--- src/rtl/gate_driver_pkg.sv ---
// Shared state encoding, retry counter type and timing helpers for the gate-driver fault supervisor.
// Latency: none (declarations only).
// Backpressure: none.
package gate_driver_pkg;

  typedef enum logic [2:0] {
    IDLE,
    RUN,
    DECIDE,
    REQ,
    WAIT_DONE,
    SETTLE,
    LOCKOUT
  } supervisor_state_t;

  typedef logic [3:0] retry_cnt_t;

  // Terminal count for a microsecond interval; a counter starting at 0 spans the full interval.
  function automatic int us_to_ticks(input int clk_freq_hz, input int time_us);
    return (clk_freq_hz / 1_000_000) * time_us - 1;
  endfunction

  // Combined retry count, pinned at 15 so the 4-bit report never wraps.
  function automatic retry_cnt_t retry_sum_sat(input retry_cnt_t a, input retry_cnt_t b);
    logic [4:0] sum;
    sum = {1'b0, a} + {1'b0, b};
    return sum[4] ? 4'hF : sum[3:0];
  endfunction

endpackage

--- src/rtl/gate_driver_fault_filter.sv ---
// Synchronizes the open-drain nFAULT line and confirms a fault once it has stayed low for the filter time.
// Latency: fault_active rises 2 sync cycles plus filter_ticks+1 low samples after the fall; drops 3 cycles after release.
// Backpressure: none; the filter runs every cycle regardless of supervisor state.
module gate_driver_fault_filter
  import gate_driver_pkg::*;
#(
  parameter int clk_freq_hz     = 54_000_000,
  parameter int fault_filter_us = 2
) (
  input  logic i_sys_clk,
  input  logic i_reset,
  input  logic i_fault_n,
  output logic o_fault_active
);

  localparam int                FILTER_TICKS = us_to_ticks(clk_freq_hz, fault_filter_us);
  localparam int                FILTER_W     = $clog2(FILTER_TICKS) + 1;
  localparam logic [FILTER_W-1:0] FILTER_MAX = FILTER_W'(FILTER_TICKS);

  logic                r_sync1;
  logic                r_sync2;
  logic [FILTER_W-1:0] r_cnt;
  logic                r_fault_active;

  // Two-flop synchronizer; idles high so reset never looks like a fault.
  always_ff @(posedge i_sys_clk) begin
    if (i_reset) begin
      r_sync1 <= 1'b1;
      r_sync2 <= 1'b1;
    end else begin
      r_sync1 <= i_fault_n;
      r_sync2 <= r_sync1;
    end
  end

  // Count continuous low samples; any high sample restarts the count and drops the confirmation.
  always_ff @(posedge i_sys_clk) begin
    if (i_reset || r_sync2) begin
      r_cnt          <= '0;
      r_fault_active <= 1'b0;
    end else begin
      if (r_cnt != FILTER_MAX) begin
        r_cnt <= r_cnt + FILTER_W'(1);
      end
      if (r_cnt == FILTER_MAX) begin
        r_fault_active <= 1'b1;
      end
    end
  end

  assign o_fault_active = r_fault_active;

endmodule

--- src/rtl/gate_driver_fault_supervisor.sv ---
// Decides fast/slow gate-driver resets from the filtered nFAULT line, escalating to a latched lockout.
// Latency: reset_start pulses 2 cycles after fault confirmation; lockout 1 cycle after the last retry is refused.
// Backpressure: waits on the reset stage's reset_done edge (bounded by a timeout); optional log outputs under GATE_DRIVER_FAULT_LOG_EN.
module gate_driver_fault_supervisor
  import gate_driver_pkg::*;
#(
  parameter int clk_freq_hz      = 54_000_000,
  parameter int fault_filter_us  = 2,
  parameter int settle_us        = 100,
  parameter int done_timeout_us  = 50,
  parameter int healthy_clear_us = 10_000,
  parameter int max_fast_retries = 2,
  parameter int max_slow_retries = 1
) (
  input  logic        i_sys_clk,
  input  logic        i_reset,
  input  logic        i_fault_n,
  input  logic        i_enable_req,
  input  logic        i_clear_lockout,
  input  logic        i_reset_done,
  output logic        o_driver_enable,
  output logic        o_reset_start,
  output logic        o_slow_reset,
  output logic        o_fault_active,
  output logic        o_locked_out,
  output logic [3:0]  o_retry_count
`ifdef GATE_DRIVER_FAULT_LOG_EN
  ,
  output logic [15:0] o_fault_total,
  output logic        o_last_slow
`endif
);

  localparam int SETTLE_TICKS  = us_to_ticks(clk_freq_hz, settle_us);
  localparam int DONE_TICKS    = us_to_ticks(clk_freq_hz, done_timeout_us);
  localparam int HEALTHY_TICKS = us_to_ticks(clk_freq_hz, healthy_clear_us);
  localparam int SETTLE_W      = $clog2(SETTLE_TICKS) + 1;
  localparam int DONE_W        = $clog2(DONE_TICKS) + 1;
  localparam int HEALTHY_W     = $clog2(HEALTHY_TICKS) + 1;

  localparam logic [SETTLE_W-1:0]  SETTLE_MAX  = SETTLE_W'(SETTLE_TICKS);
  localparam logic [DONE_W-1:0]    DONE_MAX    = DONE_W'(DONE_TICKS);
  localparam logic [HEALTHY_W-1:0] HEALTHY_MAX = HEALTHY_W'(HEALTHY_TICKS);
  localparam retry_cnt_t           MAX_FAST    = retry_cnt_t'(max_fast_retries);
  localparam retry_cnt_t           MAX_SLOW    = retry_cnt_t'(max_slow_retries);

  supervisor_state_t      r_state;
  logic                   r_driver_enable;
  logic                   r_reset_start;
  logic                   r_slow_reset;
  logic                   r_locked_out;
  retry_cnt_t             r_fast_cnt;
  retry_cnt_t             r_slow_cnt;
  logic [HEALTHY_W-1:0]   r_healthy_cnt;
  logic [DONE_W-1:0]      r_done_cnt;
  logic [SETTLE_W-1:0]    r_settle_cnt;
  logic                   r_done_q;

  logic                   w_fault_active;
  logic                   w_done_rise;

  gate_driver_fault_filter #(
    .clk_freq_hz     (clk_freq_hz),
    .fault_filter_us (fault_filter_us)
  ) u_fault_filter (
    .i_sys_clk      (i_sys_clk),
    .i_reset        (i_reset),
    .i_fault_n      (i_fault_n),
    .o_fault_active (w_fault_active)
  );

  // Delayed copy of reset_done so only a fresh rising edge counts as completion.
  always_ff @(posedge i_sys_clk) begin
    if (i_reset) begin
      r_done_q <= 1'b0;
    end else begin
      r_done_q <= i_reset_done;
    end
  end

  assign w_done_rise = i_reset_done & ~r_done_q;

  // Supervisor FSM: outputs are registered alongside each state transition.
  always_ff @(posedge i_sys_clk) begin
    if (i_reset) begin
      r_state         <= IDLE;
      r_driver_enable <= 1'b0;
      r_reset_start   <= 1'b0;
      r_slow_reset    <= 1'b0;
      r_locked_out    <= 1'b0;
      r_fast_cnt      <= '0;
      r_slow_cnt      <= '0;
      r_healthy_cnt   <= '0;
      r_done_cnt      <= '0;
      r_settle_cnt    <= '0;
    end else begin
      r_reset_start <= 1'b0;
      case (r_state)
        IDLE: begin
          r_fast_cnt    <= '0;
          r_slow_cnt    <= '0;
          r_healthy_cnt <= '0;
          r_done_cnt    <= '0;
          r_settle_cnt  <= '0;
          r_slow_reset  <= 1'b0;
          if (i_enable_req) begin
            r_state         <= RUN;
            r_driver_enable <= 1'b1;
          end
        end

        RUN: begin
          // Host shutdown wins over a simultaneous fault.
          if (!i_enable_req) begin
            r_state         <= IDLE;
            r_driver_enable <= 1'b0;
          end else if (w_fault_active) begin
            r_state <= DECIDE;
          end else if (r_healthy_cnt == HEALTHY_MAX) begin
            r_fast_cnt <= '0;
            r_slow_cnt <= '0;
          end else begin
            r_healthy_cnt <= r_healthy_cnt + HEALTHY_W'(1);
          end
        end

        DECIDE: begin
          if (r_fast_cnt < MAX_FAST) begin
            r_fast_cnt    <= r_fast_cnt + 4'd1;
            r_slow_reset  <= 1'b0;
            r_reset_start <= 1'b1;
            r_state       <= REQ;
          end else if (r_slow_cnt < MAX_SLOW) begin
            r_slow_cnt    <= r_slow_cnt + 4'd1;
            r_slow_reset  <= 1'b1;
            r_reset_start <= 1'b1;
            r_state       <= REQ;
          end else begin
            r_state         <= LOCKOUT;
            r_driver_enable <= 1'b0;
            r_locked_out    <= 1'b1;
            r_slow_reset    <= 1'b0;
          end
        end

        REQ: begin
          r_state    <= WAIT_DONE;
          r_done_cnt <= '0;
        end

        WAIT_DONE: begin
          // A reset in flight always runs to completion; enable_req is only consulted at the end.
          if (w_done_rise) begin
            r_slow_reset <= 1'b0;
            if (!i_enable_req) begin
              r_state         <= IDLE;
              r_driver_enable <= 1'b0;
            end else begin
              r_state      <= SETTLE;
              r_settle_cnt <= '0;
            end
          end else if (r_done_cnt == DONE_MAX) begin
            r_state         <= LOCKOUT;
            r_driver_enable <= 1'b0;
            r_locked_out    <= 1'b1;
            r_slow_reset    <= 1'b0;
          end else begin
            r_done_cnt <= r_done_cnt + DONE_W'(1);
          end
        end

        SETTLE: begin
          // Faults are blanked here; the filter keeps integrating so a persistent fault is ready at the end.
          if (!i_enable_req) begin
            r_state         <= IDLE;
            r_driver_enable <= 1'b0;
          end else if (r_settle_cnt == SETTLE_MAX) begin
            if (w_fault_active) begin
              r_state <= DECIDE;
            end else begin
              r_state       <= RUN;
              r_healthy_cnt <= '0;
            end
          end else begin
            r_settle_cnt <= r_settle_cnt + SETTLE_W'(1);
          end
        end

        LOCKOUT: begin
          if (i_clear_lockout && !i_enable_req) begin
            r_state      <= IDLE;
            r_locked_out <= 1'b0;
            r_fast_cnt   <= '0;
            r_slow_cnt   <= '0;
          end
        end

        default: begin
          r_state         <= IDLE;
          r_driver_enable <= 1'b0;
          r_slow_reset    <= 1'b0;
          r_locked_out    <= 1'b0;
        end
      endcase
    end
  end

  assign o_driver_enable = r_driver_enable;
  assign o_reset_start   = r_reset_start;
  assign o_slow_reset    = r_slow_reset;
  assign o_fault_active  = w_fault_active;
  assign o_locked_out    = r_locked_out;
  assign o_retry_count   = retry_sum_sat(r_fast_cnt, r_slow_cnt);

`ifdef GATE_DRIVER_FAULT_LOG_EN
  logic [15:0] r_fault_total;
  logic        r_last_slow;

  // Count confirmed faults (one per DECIDE cycle) and remember the type of the latest reset request.
  always_ff @(posedge i_sys_clk) begin
    if (i_reset) begin
      r_fault_total <= '0;
      r_last_slow   <= 1'b0;
    end else begin
      if ((r_state == DECIDE) && (r_fault_total != 16'hFFFF)) begin
        r_fault_total <= r_fault_total + 16'd1;
      end
      if (r_state == REQ) begin
        r_last_slow <= r_slow_reset;
      end
    end
  end

  assign o_fault_total = r_fault_total;
  assign o_last_slow   = r_last_slow;
`endif

endmodule

--- config.mk ---
export PLATFORM = ihp-sg13g2
export DESIGN_NAME = gate_driver_fault_supervisor
export DESIGN_NICKNAME = d
export VERILOG_FILES = /design/src/rtl/gate_driver_pkg.sv /design/src/rtl/gate_driver_fault_filter.sv /design/src/rtl/gate_driver_fault_supervisor.sv
export SDC_FILE = /design/constraint.sdc
export NUM_CORES = 1
export LEC_CHECK = 0
export BUFFER_PORTS_ARGS = -buffer_cell sg13g2_buf_2
export CAP_MARGIN = 20
export CORE_MARGIN = 24
export CORE_UTILIZATION = 45
export CTS_CLUSTER_DIAMETER = 40
export DETAILED_ROUTE_END_ITERATION = 12
export PLACE_DENSITY = 0.69
export SLEW_MARGIN = 20
export SYNTH_ARGS = -nofsm -noshare
export SYNTH_HDL_FRONTEND = slang
export SYNTH_SLANG_ARGS = --single-unit
--- constraint.sdc ---
create_clock -name i_sys_clk -period 2.8 [get_ports i_sys_clk]
set_clock_uncertainty 0.05 [all_clocks]
set_input_delay 0 -clock i_sys_clk [delete_from_list [all_inputs] [get_ports i_sys_clk]]
set_output_delay 0 -clock i_sys_clk [all_outputs]
set_load 0.02 [all_outputs]
==> reports/metrics.cfg, run 1 <==
[timing]
fmax_ghz=0.4884
drv_fanout=1
slew_viol_final=0
hold_viol_final=0
max_slew.worst_pin.slew_ns=0.3677
setup_viol=0
period_share_pct=73.12
worst_slack_ns=0.7526
tns_ns=0
relSlewSlack_pct=85.34
min_period_ns=2.047
grt_setup_unrepaired=false

[floorplan]
initial_core_util_pct=46.11
coreArea_um2=16900
nWellTaps=0
dieArea_um2=32260
rows=34
die-width_um=179.6
ios=15
die_h_um=179.6

[synth]
syn_area_um2=7795
syn_inst=502
ys_types=34
yosysWarnings=1
yosysSeqAreaShare_pct=47.14
synth_seq_cells=75
syn_area_per_cell_um2=15.53
ys.flop_type=dfrbpq_1

[layout]
final_nets=605
area_delta_synth_final_pct=12.13
fillers=995
final_area_um2=8740
antenna_cells=0
drive_above_1_share_pct=6.478

[power_and_ir_drop]
p_int_mw=2.100
clockPowerShare_pct=26.1
peakVddDrop_uv=3727
seqPwrFrac_pct=55.4
p_sw_share_pct=23.95
comb_power_share_pct=18.5
fin_total_pwr_mw=2.763
p_sw_mw=0.6617
p_per_area_nw_per_um2=316.1
cellLeakagePower_nw=539.0

[critical_path]
cp.arrival_ns=2.19
cpMaxStageDelayCell=nand4_1
worstSetupPathType=flip-flop to flip-flop
slowest_delay_ns=0.33
crit_buf_inv=2
worstPathRequired_ns=2.95
path_cells=nand4_1 > nor2_1 > nand4_1 > nand3_1 > buf_1 > buf_1 > o21ai_1 > a21oi_1
cp_max_fo=7
start_kind=flip-flop
crit_path_end_kind=flip-flop
cp_top_family=simple AND/OR/NAND/NOR gates

[clock_network]
post-cts-setup-buffers=0
cts_buffers=17
cts_sinks=75
clock_latency_ns=0.34
cts_tree=built
clk_pin_slew_worst_paths_ns=0.03
cts_root_buf=buf_4
cts_max_path_buffers=2
h-tree-depth=4

[placement]
dp_hpwl_um=9362
io_buffers=14
post_dp_cell_area_um2=8256
gp_congestion=0.4506
pre_cts_ws_ns=0.8504

[route]
first_pass_iters=4
route.metal3.wl_um=5197
drt-initial-drc-count=204
num_vias=3585
top_layer_used=Metal5
vias_per_cell=5.955
drc_errors=0
wl_metal4_um=364
wl_per_cell_um=20.57
drt-metal2-wl_um=6782
routed_wl_um=12380
detail-route-antenna-nets=0

[grt]
grt.overflow.total=0
grtUsageTotal_pct=5.512
grt_pass1_wl_um=20640
grt_pass1_vias=3544
antenna_found_initial=0
grt_start_max_net_pins=17

[outcome]
status=finished with violations
violations=fanout limit

[hold_path]
hp-class=input pin to flip-flop

[flow_run]
drv_cap=0

## final timing paths
check / startpoint / to / slack (ns) / cells past startpoint
worst min register to register: u_fault_filter.r_sync1$_SDFF_PP1_ / u_fault_filter.r_sync2$_SDFF_PP1_ / 0.24 / 1
worst max-delay path: r_healthy_cnt[0]$_SDFFE_PP0P_ / r_healthy_cnt[15]$_SDFFE_PP0P_ / 0.75 / 8
worst max register to register: r_healthy_cnt[0]$_SDFFE_PP0P_ / r_healthy_cnt[15]$_SDFFE_PP0P_ / 0.75 / 8
worst min-delay path: i_clear_lockout / r_state[1]$_SDFFE_PP0P_ / 0.06 / 5
## layer usage
metal   vias to the layer above  global-route usage [%]
Metal1                     1912                       -
Metal2                     1591                   14.45
Metal3                       80                   8.311
Metal4                        2                       0
Metal5                        -                       0
## worst reg2reg max path, stage delays in order (launching register included)
cell and delay (ns):
dfrbpq_1 0.23, nand4_1 0.33, nor2_1 0.26, nand4_1 0.33, nand3_1 0.22, buf_1 0.19
buf_1 0.15, o21ai_1 0.09, a21oi_1 0.08
## metrics by stage
step | hold WS, ns | cells | utilization [%]
2_1_floorplan | 0.04013 | 576 | -
3_3_place_gp | 0.1162 | 576 | 48.84
3_5_place_dp | 0.1197 | 576 | 48.84
4_1_cts | 0.03578 | 602 | 51.71
5_1_grt | 0.05117 | 602 | 51.71
6_report | 0.05924 | 602 | 51.71
## Yosys cell counts (3+ instances only)
| cell type | instances | share of area [%] |
|---|---|---|
| buf_2 | 8 | 0.93 |
| xor2_1 | 21 | 3.9 |
| inv_1 | 13 | 0.91 |
| nand3_1 | 28 | 3.3 |
| nand4_1 | 21 | 2.9 |
| buf_4 | 3 | 0.56 |
| and4_1 | 4 | 0.74 |
| a22oi_1 | 3 | 0.42 |
| a21oi_1 | 39 | 4.5 |
| a21o_1 | 5 | 0.81 |
| nand2_1 | 36 | 3.4 |
| o21ai_1 | 49 | 5.7 |
| or3_2 | 4 | 0.74 |
| or3_1 | 5 | 0.81 |
| nand2b_1 | 12 | 1.4 |
| xnor2_1 | 13 | 2.4 |
| nor2b_1 | 16 | 1.9 |
| nor2_1 | 58 | 5.4 |
| nor4_1 | 8 | 1.1 |
| nor3_1 | 15 | 1.7 |
| and2_1 | 17 | 2.0 |
| and3_1 | 8 | 1.3 |
| buf_8 | 4 | 1.2 |
| dfrbpq_1 | 75 | 47 |
| or2_1 | 9 | 1.0 |
| buf_1 | 17 | 1.6 |
## power by group through the flow
stage	combinational (mW)	clock (mW)	sequential, mW
6_report	0.511	0.720	1.53
5_1_grt	0.571	0.783	1.53
4_1_cts	0.501	0.744	1.53
3_5_place_dp	0.495	0	1.55
3_3_place_gp	0.490	0	1.55
2_1_floorplan	0.448	0	1.53
## timing repair
item / in CTS / in global routing
hold buffers: 4 / 0
gates resized for setup: 0 / 0
hold endpoints to repair: 11 / 0
## flip-flops by register name, summed over array words and instances, names as in the netlist, 3 cells and up
signal / cells
r_slow_cnt: 4
r_done_cnt: 13
u_fault_filter.r_cnt: 8
r_healthy_cnt: 21
r_settle_cnt: 14
r_state: 3
r_fast_cnt: 4
## logic make-up (layout without fill, tap and decap cells)
logic type                Yosys count  in the layout  share of synthesized area [%]
xor gates and xnor gates           34             34                          6.332
muxes                               2              2                         0.4656
other                               1             75                        0.09311
buffers and inverters              45             71                          5.191
and+or+nand+nor                   247            247                          28.93
AOI/OAI and AO/OA                  98             98                          11.85
DFF                                75             75                          47.14
## final cells by class
cell class | instances | area [µm²] | area share (%)
Timing Repair Buffer | 36 | 323.0 | 3.695
Tie cell | 75 | 544.3 | 6.228
Clock buffer | 17 | 391.9 | 4.484
Clock inverter | 5 | 27.22 | 0.3114
Inverter | 13 | 70.76 | 0.8096
Multi-Input combinational cell | 381 | 3709 | 42.43
Sequential cell | 75 | 3674 | 42.04
## cells in the final DEF (no fill, tap or decap), types with 2 or more instances in the layout
cell,count
tiehi,75
and3_1,8
buf_1,18
a21oi_1,39
nor2_1,58
and4_1,4
nor4_1,8
o21ai_1,49
xor2_1,21
mux2_1,2
nand2b_1,12
nor2b_1,16
dlygate4sd3_1,4
nor4_2,2
inv_1,18
or3_1,5
buf_2,14
xnor2_1,13
a21o_1,5
or3_2,4
and2_1,17
dfrbpq_1,75
a22oi_1,3
or4_1,2
nor3_1,15
nand3_1,28
buf_8,16
nand2_1,36
nand4_1,21
or2_1,9
(Power assumes the default switching activity.)
==> run 2, diff against run 1 <==
- clock period: 2.8 -> 2 ns (I/O delays scaled with it)
==> run 2 against run 1 <==
The flow still finishes with violations (fanout limit); clock-buffer cell count is the same; via count grew 0.14%; fmax grew 15%; non-clock buffer count grew 8; setup slack lost 0.54 ns; clock power grew 39%; routed wire length grew 1.4%; first-iteration DRC count shrank 2.5%; flip-flop and latch count is the same; critical path depth shrank 2; global-route usage is essentially flat; critical path type unchanged; largest power group unchanged.
==> reports/metrics.cfg, run 2 (same netlist as run 1, synthesis figures left out) <==
[grt]
grt_start_max_net_pins=17  ; unchanged
grt_pass1_vias=3496  ; -1.4%
grt.overflow.total=0  ; unchanged
grtUsageTotal_pct=5.559  ; +0.047 points
grt_pass1_wl_um=20820  ; +0.91%
antenna_found_initial=0  ; unchanged

[critical_path]
cp.arrival_ns=1.94  ; -0.25 ns
start_kind=flip-flop
cp_max_fo=6  ; -1
path_cells=nand4_1 > nor4_2 > nand4_1 > or3_1 > or4_1 > a21oi_2
crit_path_end_kind=flip-flop
cpMaxStageDelayCell=nand4_1
worstRegToRegCells=6  ; -2
worstSetupPathType=flip-flop to flip-flop
worstPathRequired_ns=2.16  ; -0.79 ns
cpMostUsedCell=nand4_1
slowest_delay_ns=0.37  ; +0.04 ns

[route]
wl_per_cell_um=20.59  ; about the same
detail-route-antenna-nets=0  ; unchanged
routed_wl_um=12560  ; +1.4%
drt-initial-drc-count=199  ; -2.5%
wl_metal4_um=310  ; -15%
drc_errors=0  ; unchanged
num_vias=3590  ; +0.14%
drt-metal2-wl_um=6958  ; +2.6%
first_pass_iters=4  ; unchanged
vias_per_cell=5.885  ; -1.2%
route.metal3.wl_um=5260  ; +1.2%

[layout]
drive_above_1_share_pct=6.393  ; -0.085 points
largest_register_ff_count=21  ; unchanged
regMostFlops=r_healthy_cnt
antenna_cells=0  ; unchanged
final_nets=613  ; +1.3%
final_area_um2=8798  ; +0.66%
final_util_pct=52.05  ; +0.34 points
layout_common_cells=dfrbpq_1, tiehi, nor2_1
area_delta_synth_final_pct=12.87
top_regs=r_healthy_cnt x21, r_settle_cnt x14, r_done_cnt x13

[floorplan]
initial_core_util_pct=46.11  ; unchanged
die-width_um=179.6  ; unchanged
ios=15  ; unchanged
nWellTaps=0  ; unchanged
die_h_um=179.6  ; unchanged
coreArea_um2=16900  ; unchanged
dieArea_um2=32260  ; unchanged
rows=34  ; unchanged

[power_and_ir_drop]
cellLeakagePower_nw=540.2  ; +0.24%
p_per_area_nw_per_um2=439.6  ; +39%
peakVddDrop_uv=4536  ; +22%

[timing]
setup_viol=0  ; unchanged
worst_slack_ns=0.2153  ; -0.5373 ns
relSlewSlack_pct=85.74  ; +0.41 points
period_share_pct=89.23  ; +16 points
fmax_ghz=0.5603  ; +15%
drv_fanout=1  ; unchanged
min_period_ns=1.785  ; -0.2627 ns
grt_setup_unrepaired=false
hold_viol_final=0  ; unchanged
tns_ns=0  ; unchanged
max_slew.worst_pin.slew_ns=0.3575  ; -0.01016 ns
slew_viol_final=0  ; unchanged

[placement]
pre_cts_ws_ns=0.2461  ; -0.6043 ns
dp_hpwl_um=9714  ; +3.8%
io_buffers=14  ; unchanged
gp_congestion=0.4603  ; +2.2%
post_dp_cell_area_um2=8314  ; +0.70%

[clock_network]
clock_latency_ns=0.33  ; about the same
clk_pin_slew_worst_paths_ns=0.03  ; about the same
h-tree-depth=4  ; unchanged
post-cts-setup-buffers=0  ; unchanged
cts_root_buf=buf_4
cts_buffers=17  ; unchanged
cts_sinks=75  ; unchanged
cts_max_path_buffers=2  ; unchanged
cts_tree=built

[hold_path]
hold_depth=4  ; -1
hp-class=input pin to flip-flop

[flow_run]
drv_cap=0  ; unchanged

[outcome]
violations=fanout limit
status=finished with violations

-- run 2: cell types whose count changed in the layout (fill, tap and decap cells not counted), sizes merged --
cell,delta
buf,+8
-- run 2: layout make-up --
cell class	instances	area (µm²)
clock inverters	5	27.22
clock buffers	17	391.9
flip-flops and latches	75	3674
multi-input cells	381	3709
inverters	13	70.76
tie cells	75	544.3
fillers	970	8105
repair buffers	44	381.0
-- run 2: report_power, final --
group	switching [mW]	internal (mW)	total, mW
clock network	0.394	0.610	1.00
logic	0.485	0.237	0.722
registers	0.0400	2.10	2.14
-- run 2: what timing repair did --
action                    CTS  global route
hold buffers                4             0
gates resized for setup     0             0
hold endpoints to repair    6             0
-- run 2: metal layers --
layer	GRT usage [%]	up-vias	part of all wire, %
Metal5	0	-	0.22
Metal2	14.68	1593	55
Metal3	8.300	68	42
Metal1	-	1927	-
Metal4	0	2	2.5
-- run 2: path summary, 6_finish.rpt --
kind	start	endpoint	slack (ns)
min	i_clear_lockout	o_locked_out$_SDFFE_PP0P_	0.02
max	r_healthy_cnt[6]$_SDFFE_PP0P_	r_healthy_cnt[20]$_SDFFE_PP0P_	0.22
min reg2reg	u_fault_filter.r_sync1$_SDFF_PP1_	u_fault_filter.r_sync2$_SDFF_PP1_	0.24
max reg2reg	r_healthy_cnt[6]$_SDFFE_PP0P_	r_healthy_cnt[20]$_SDFFE_PP0P_	0.22
-- run 2: stage by stage --
step                std cells  hold WS, ns  total power, mW
CTS                       610      0.01339            3.897
global route              610      0.03230            4.063
finish                    610      0.02470            3.868
floorplan                 576      0.04013            2.772
global placement          584       0.1148            2.858
detailed placement        584       0.1196            2.871
-- run 2: worst max-delay path, delay by kind of cell, from the launching register on --
kind	cells	cell delay, ns
AO/OA/AOI/OAI	1	0.07
AND/OR/NAND/NOR	5	1.30
flip-flops	1	0.24
==> run 3, diff against run 2 <==
- CORE_UTILIZATION: 45 -> 60
- PLACE_DENSITY: 0.69 -> 0.86
==> run 3 against run 2 <==
The run still ends with fanout limit unresolved; flip-flop and latch count unchanged; register-to-register slack worse by 0.02 ns; first-iteration DRC count up 37%; critical path type unchanged; largest cell class unchanged.
==> reports/metrics.cfg, run 3 (same netlist as run 1, synthesis figures left out) <==
[outcome]
status=finished with violations
violations=fanout limit

[timing]
tns_ns=0  ; unchanged
min_period_ns=1.809  ; +0.02430 ns
relSlewSlack_pct=85.35  ; -0.39 points
drv_fanout=1  ; unchanged
grt_setup_unrepaired=false
setup_viol=0  ; unchanged
worst_hold_slack_ns=0.03806  ; +0.01336 ns
max_slew.worst_pin.slew_ns=0.3673  ; +0.009797 ns
hold_viol_final=0  ; unchanged
fmax_ghz=0.5528  ; -1.3%
period_share_pct=90.45  ; +1.2 points
slew_viol_final=0  ; unchanged

[route]
routed_wl_um=12590  ; +0.22%
first_pass_iters=4  ; unchanged
num_vias=3678  ; +2.5%
drc_errors=0  ; unchanged
route.metal3.wl_um=5167  ; -1.8%
drt-metal2-wl_um=6808  ; -2.2%
drt-initial-drc-count=272  ; +37%
detail-route-antenna-nets=0  ; unchanged
wl_per_cell_um=20.73  ; +0.71%
wl_metal4_um=593  ; +91%
vias_per_cell=6.059  ; +3.0%

[power_and_ir_drop]
peakVddDrop_uv=4653  ; +2.6%
p_sw_mw=0.9396  ; +2.2%
seqPwrFrac_pct=55.0  ; -0.4 points
p_per_area_nw_per_um2=442.8  ; +0.71%
p_int_mw=2.946  ; about the same
p_sw_share_pct=24.18  ; +0.42 points
clockPowerShare_pct=26.1  ; about the same
cellLeakagePower_nw=268.5  ; -50%
comb_power_share_pct=18.9  ; +0.2 points

[critical_path]
crit_end=r_healthy_cnt[16]$_SDFFE_PP0P_
cp_top_family=simple AND/OR/NAND/NOR gates
start_kind=flip-flop
cpMaxStageDelayCell=nand3_1
crit_buf_inv=1  ; +1
cp_max_fo=8  ; +2
r2r-end=r_healthy_cnt[16]$_SDFFE_PP0P_
cpMostUsedCell=nand3_1
startpoint=r_settle_cnt[0]$_SDFFE_PP0P_
worstSetupPathType=flip-flop to flip-flop
slowest_delay_ns=0.32  ; -0.05 ns
cp.arrival_ns=1.96  ; +0.02 ns
cp_num_cells=7  ; +1
worstPathRequired_ns=2.15  ; about the same
ff2ff_setup_slack_ns=0.19  ; -0.02 ns
path_cells=nand3_1 > nor4_1 > a21o_1 > nand3_1 > buf_1 > or3_1 > a21oi_1
crit_path_end_kind=flip-flop
r2r-start=r_settle_cnt[0]$_SDFFE_PP0P_
worstRegToRegCells=7  ; +1

[grt]
grtUsageTotal_pct=6.763  ; +1.2 points
grt.overflow.total=0  ; unchanged
grt_start_max_net_pins=17  ; unchanged
grt_pass1_wl_um=20890  ; +0.31%
grt_pass1_vias=3559  ; +1.8%
antenna_found_initial=0  ; unchanged

[clock_network]
cts_resized=0  ; unchanged
h-tree-depth=4  ; unchanged
cts_max_path_buffers=2  ; unchanged
hold_buffers=4  ; unchanged
clk_pin_slew_worst_paths_ns=0.03  ; about the same
cts_root_buf=buf_4
clock_latency_ns=0.34  ; about the same
cts_tree=built
cts_sinks=75  ; unchanged
cts_buffers=17  ; unchanged
post-cts-setup-buffers=0  ; unchanged

[floorplan]
dieArea_um2=26240  ; -19%
initial_core_util_pct=62.51  ; +16 points
die-width_um=162.0  ; -9.8%
die_h_um=162.0  ; -9.8%
rows=29  ; -15%
coreArea_um2=12470  ; -26%
ios=15  ; unchanged
nWellTaps=0  ; unchanged

[layout]
fillers=604  ; -38%
largest_register_ff_count=21  ; unchanged
layout_common_cells=dfrbpq_1, tiehi, nor2_1
top_regs=r_healthy_cnt x21, r_settle_cnt x14, r_done_cnt x13
area_delta_synth_final_pct=12.59
drive_above_1_share_pct=6.425  ; +0.032 points
regMostFlops=r_healthy_cnt
final_nets=610  ; -0.49%
antenna_cells=0  ; unchanged

[hold_path]
hp-class=input pin to flip-flop

[flow_run]
drv_cap=0  ; unchanged

[placement]
gp_congestion=0.4802  ; +4.3%
io_buffers=14  ; unchanged
dp_hpwl_um=9288  ; -4.4%

run 3: cell count changes in the layout (fill, tap and decap cells not counted), sizes merged:
| cell | previous run | this run |
|---|---|---|
| buf | 57 | 54 |
run 3: worst min path at each step:
| stage | depth (start not counted) | to | slack (ns) | from |
|---|---|---|---|---|
| 6_report | 4 | o_locked_out$_SDFFE_PP0P_ | 0.04 | i_clear_lockout |
| 5_1_grt | 5 | r_state[1]$_SDFFE_PP0P_ | 0.03 | i_clear_lockout |
| 4_1_cts | 4 | o_locked_out$_SDFFE_PP0P_ | 0.03 | i_clear_lockout |
| 3_5_place_dp | 2 | r_done_q$_SDFF_PP0_ | 0.12 | i_reset_done |
| 3_3_place_gp | 2 | r_done_q$_SDFF_PP0_ | 0.11 | i_reset_done |
| 2_1_floorplan | 1 | r_done_q$_SDFF_PP0_ | 0.04 | i_reset_done |
run 3: power groups by stage:
stage,Combinational (mW),Sequential (mW),Clock (mW)
2_1_floorplan,0.628,2.14,0
3_3_place_gp,0.690,2.16,0
3_5_place_dp,0.707,2.16,0
4_1_cts,0.715,2.14,1.04
5_1_grt,0.815,2.14,1.10
6_report,0.735,2.14,1.01
run 3: per-stage QoR:
stage          util (%)  cells  power, mW  setup slack [ns]  area, µm²
6_report          70.38    607      3.886            0.1910       8776
5_1_grt           70.38    607      4.054           0.06436       8776
4_1_cts           70.38    607      3.889            0.2405       8776
3_5_place_dp      66.49    581      2.866            0.2547       8292
3_3_place_gp      66.49    581      2.846            0.3439       8292
2_1_floorplan         -    576      2.772            0.5734       8332
run 3: area by class of cell:
cell class / instances / area (µm²) / area share [%]
clock buffers: 17 / 391.9 / 4.466
clock inverters: 5 / 27.22 / 0.3101
inverters: 13 / 70.76 / 0.8063
multi-input cells: 381 / 3709 / 42.26
flip-flops and latches: 75 / 3674 / 41.86
tie cells: 75 / 544.3 / 6.202
repair buffers: 41 / 359.3 / 4.093
run 3: tightest hold or removal path: stages:
cell and delay [ns]:
buf_2 0.07, nor2b_1 0.15, o21ai_1 0.08, and3_1 0.08
run 3: routing by layer:
layer	part of all wire [%]	track usage [%]
Metal5	0.12	0
Metal2	54	17.61
Metal3	41	10.00
Metal4	4.7	0.3449
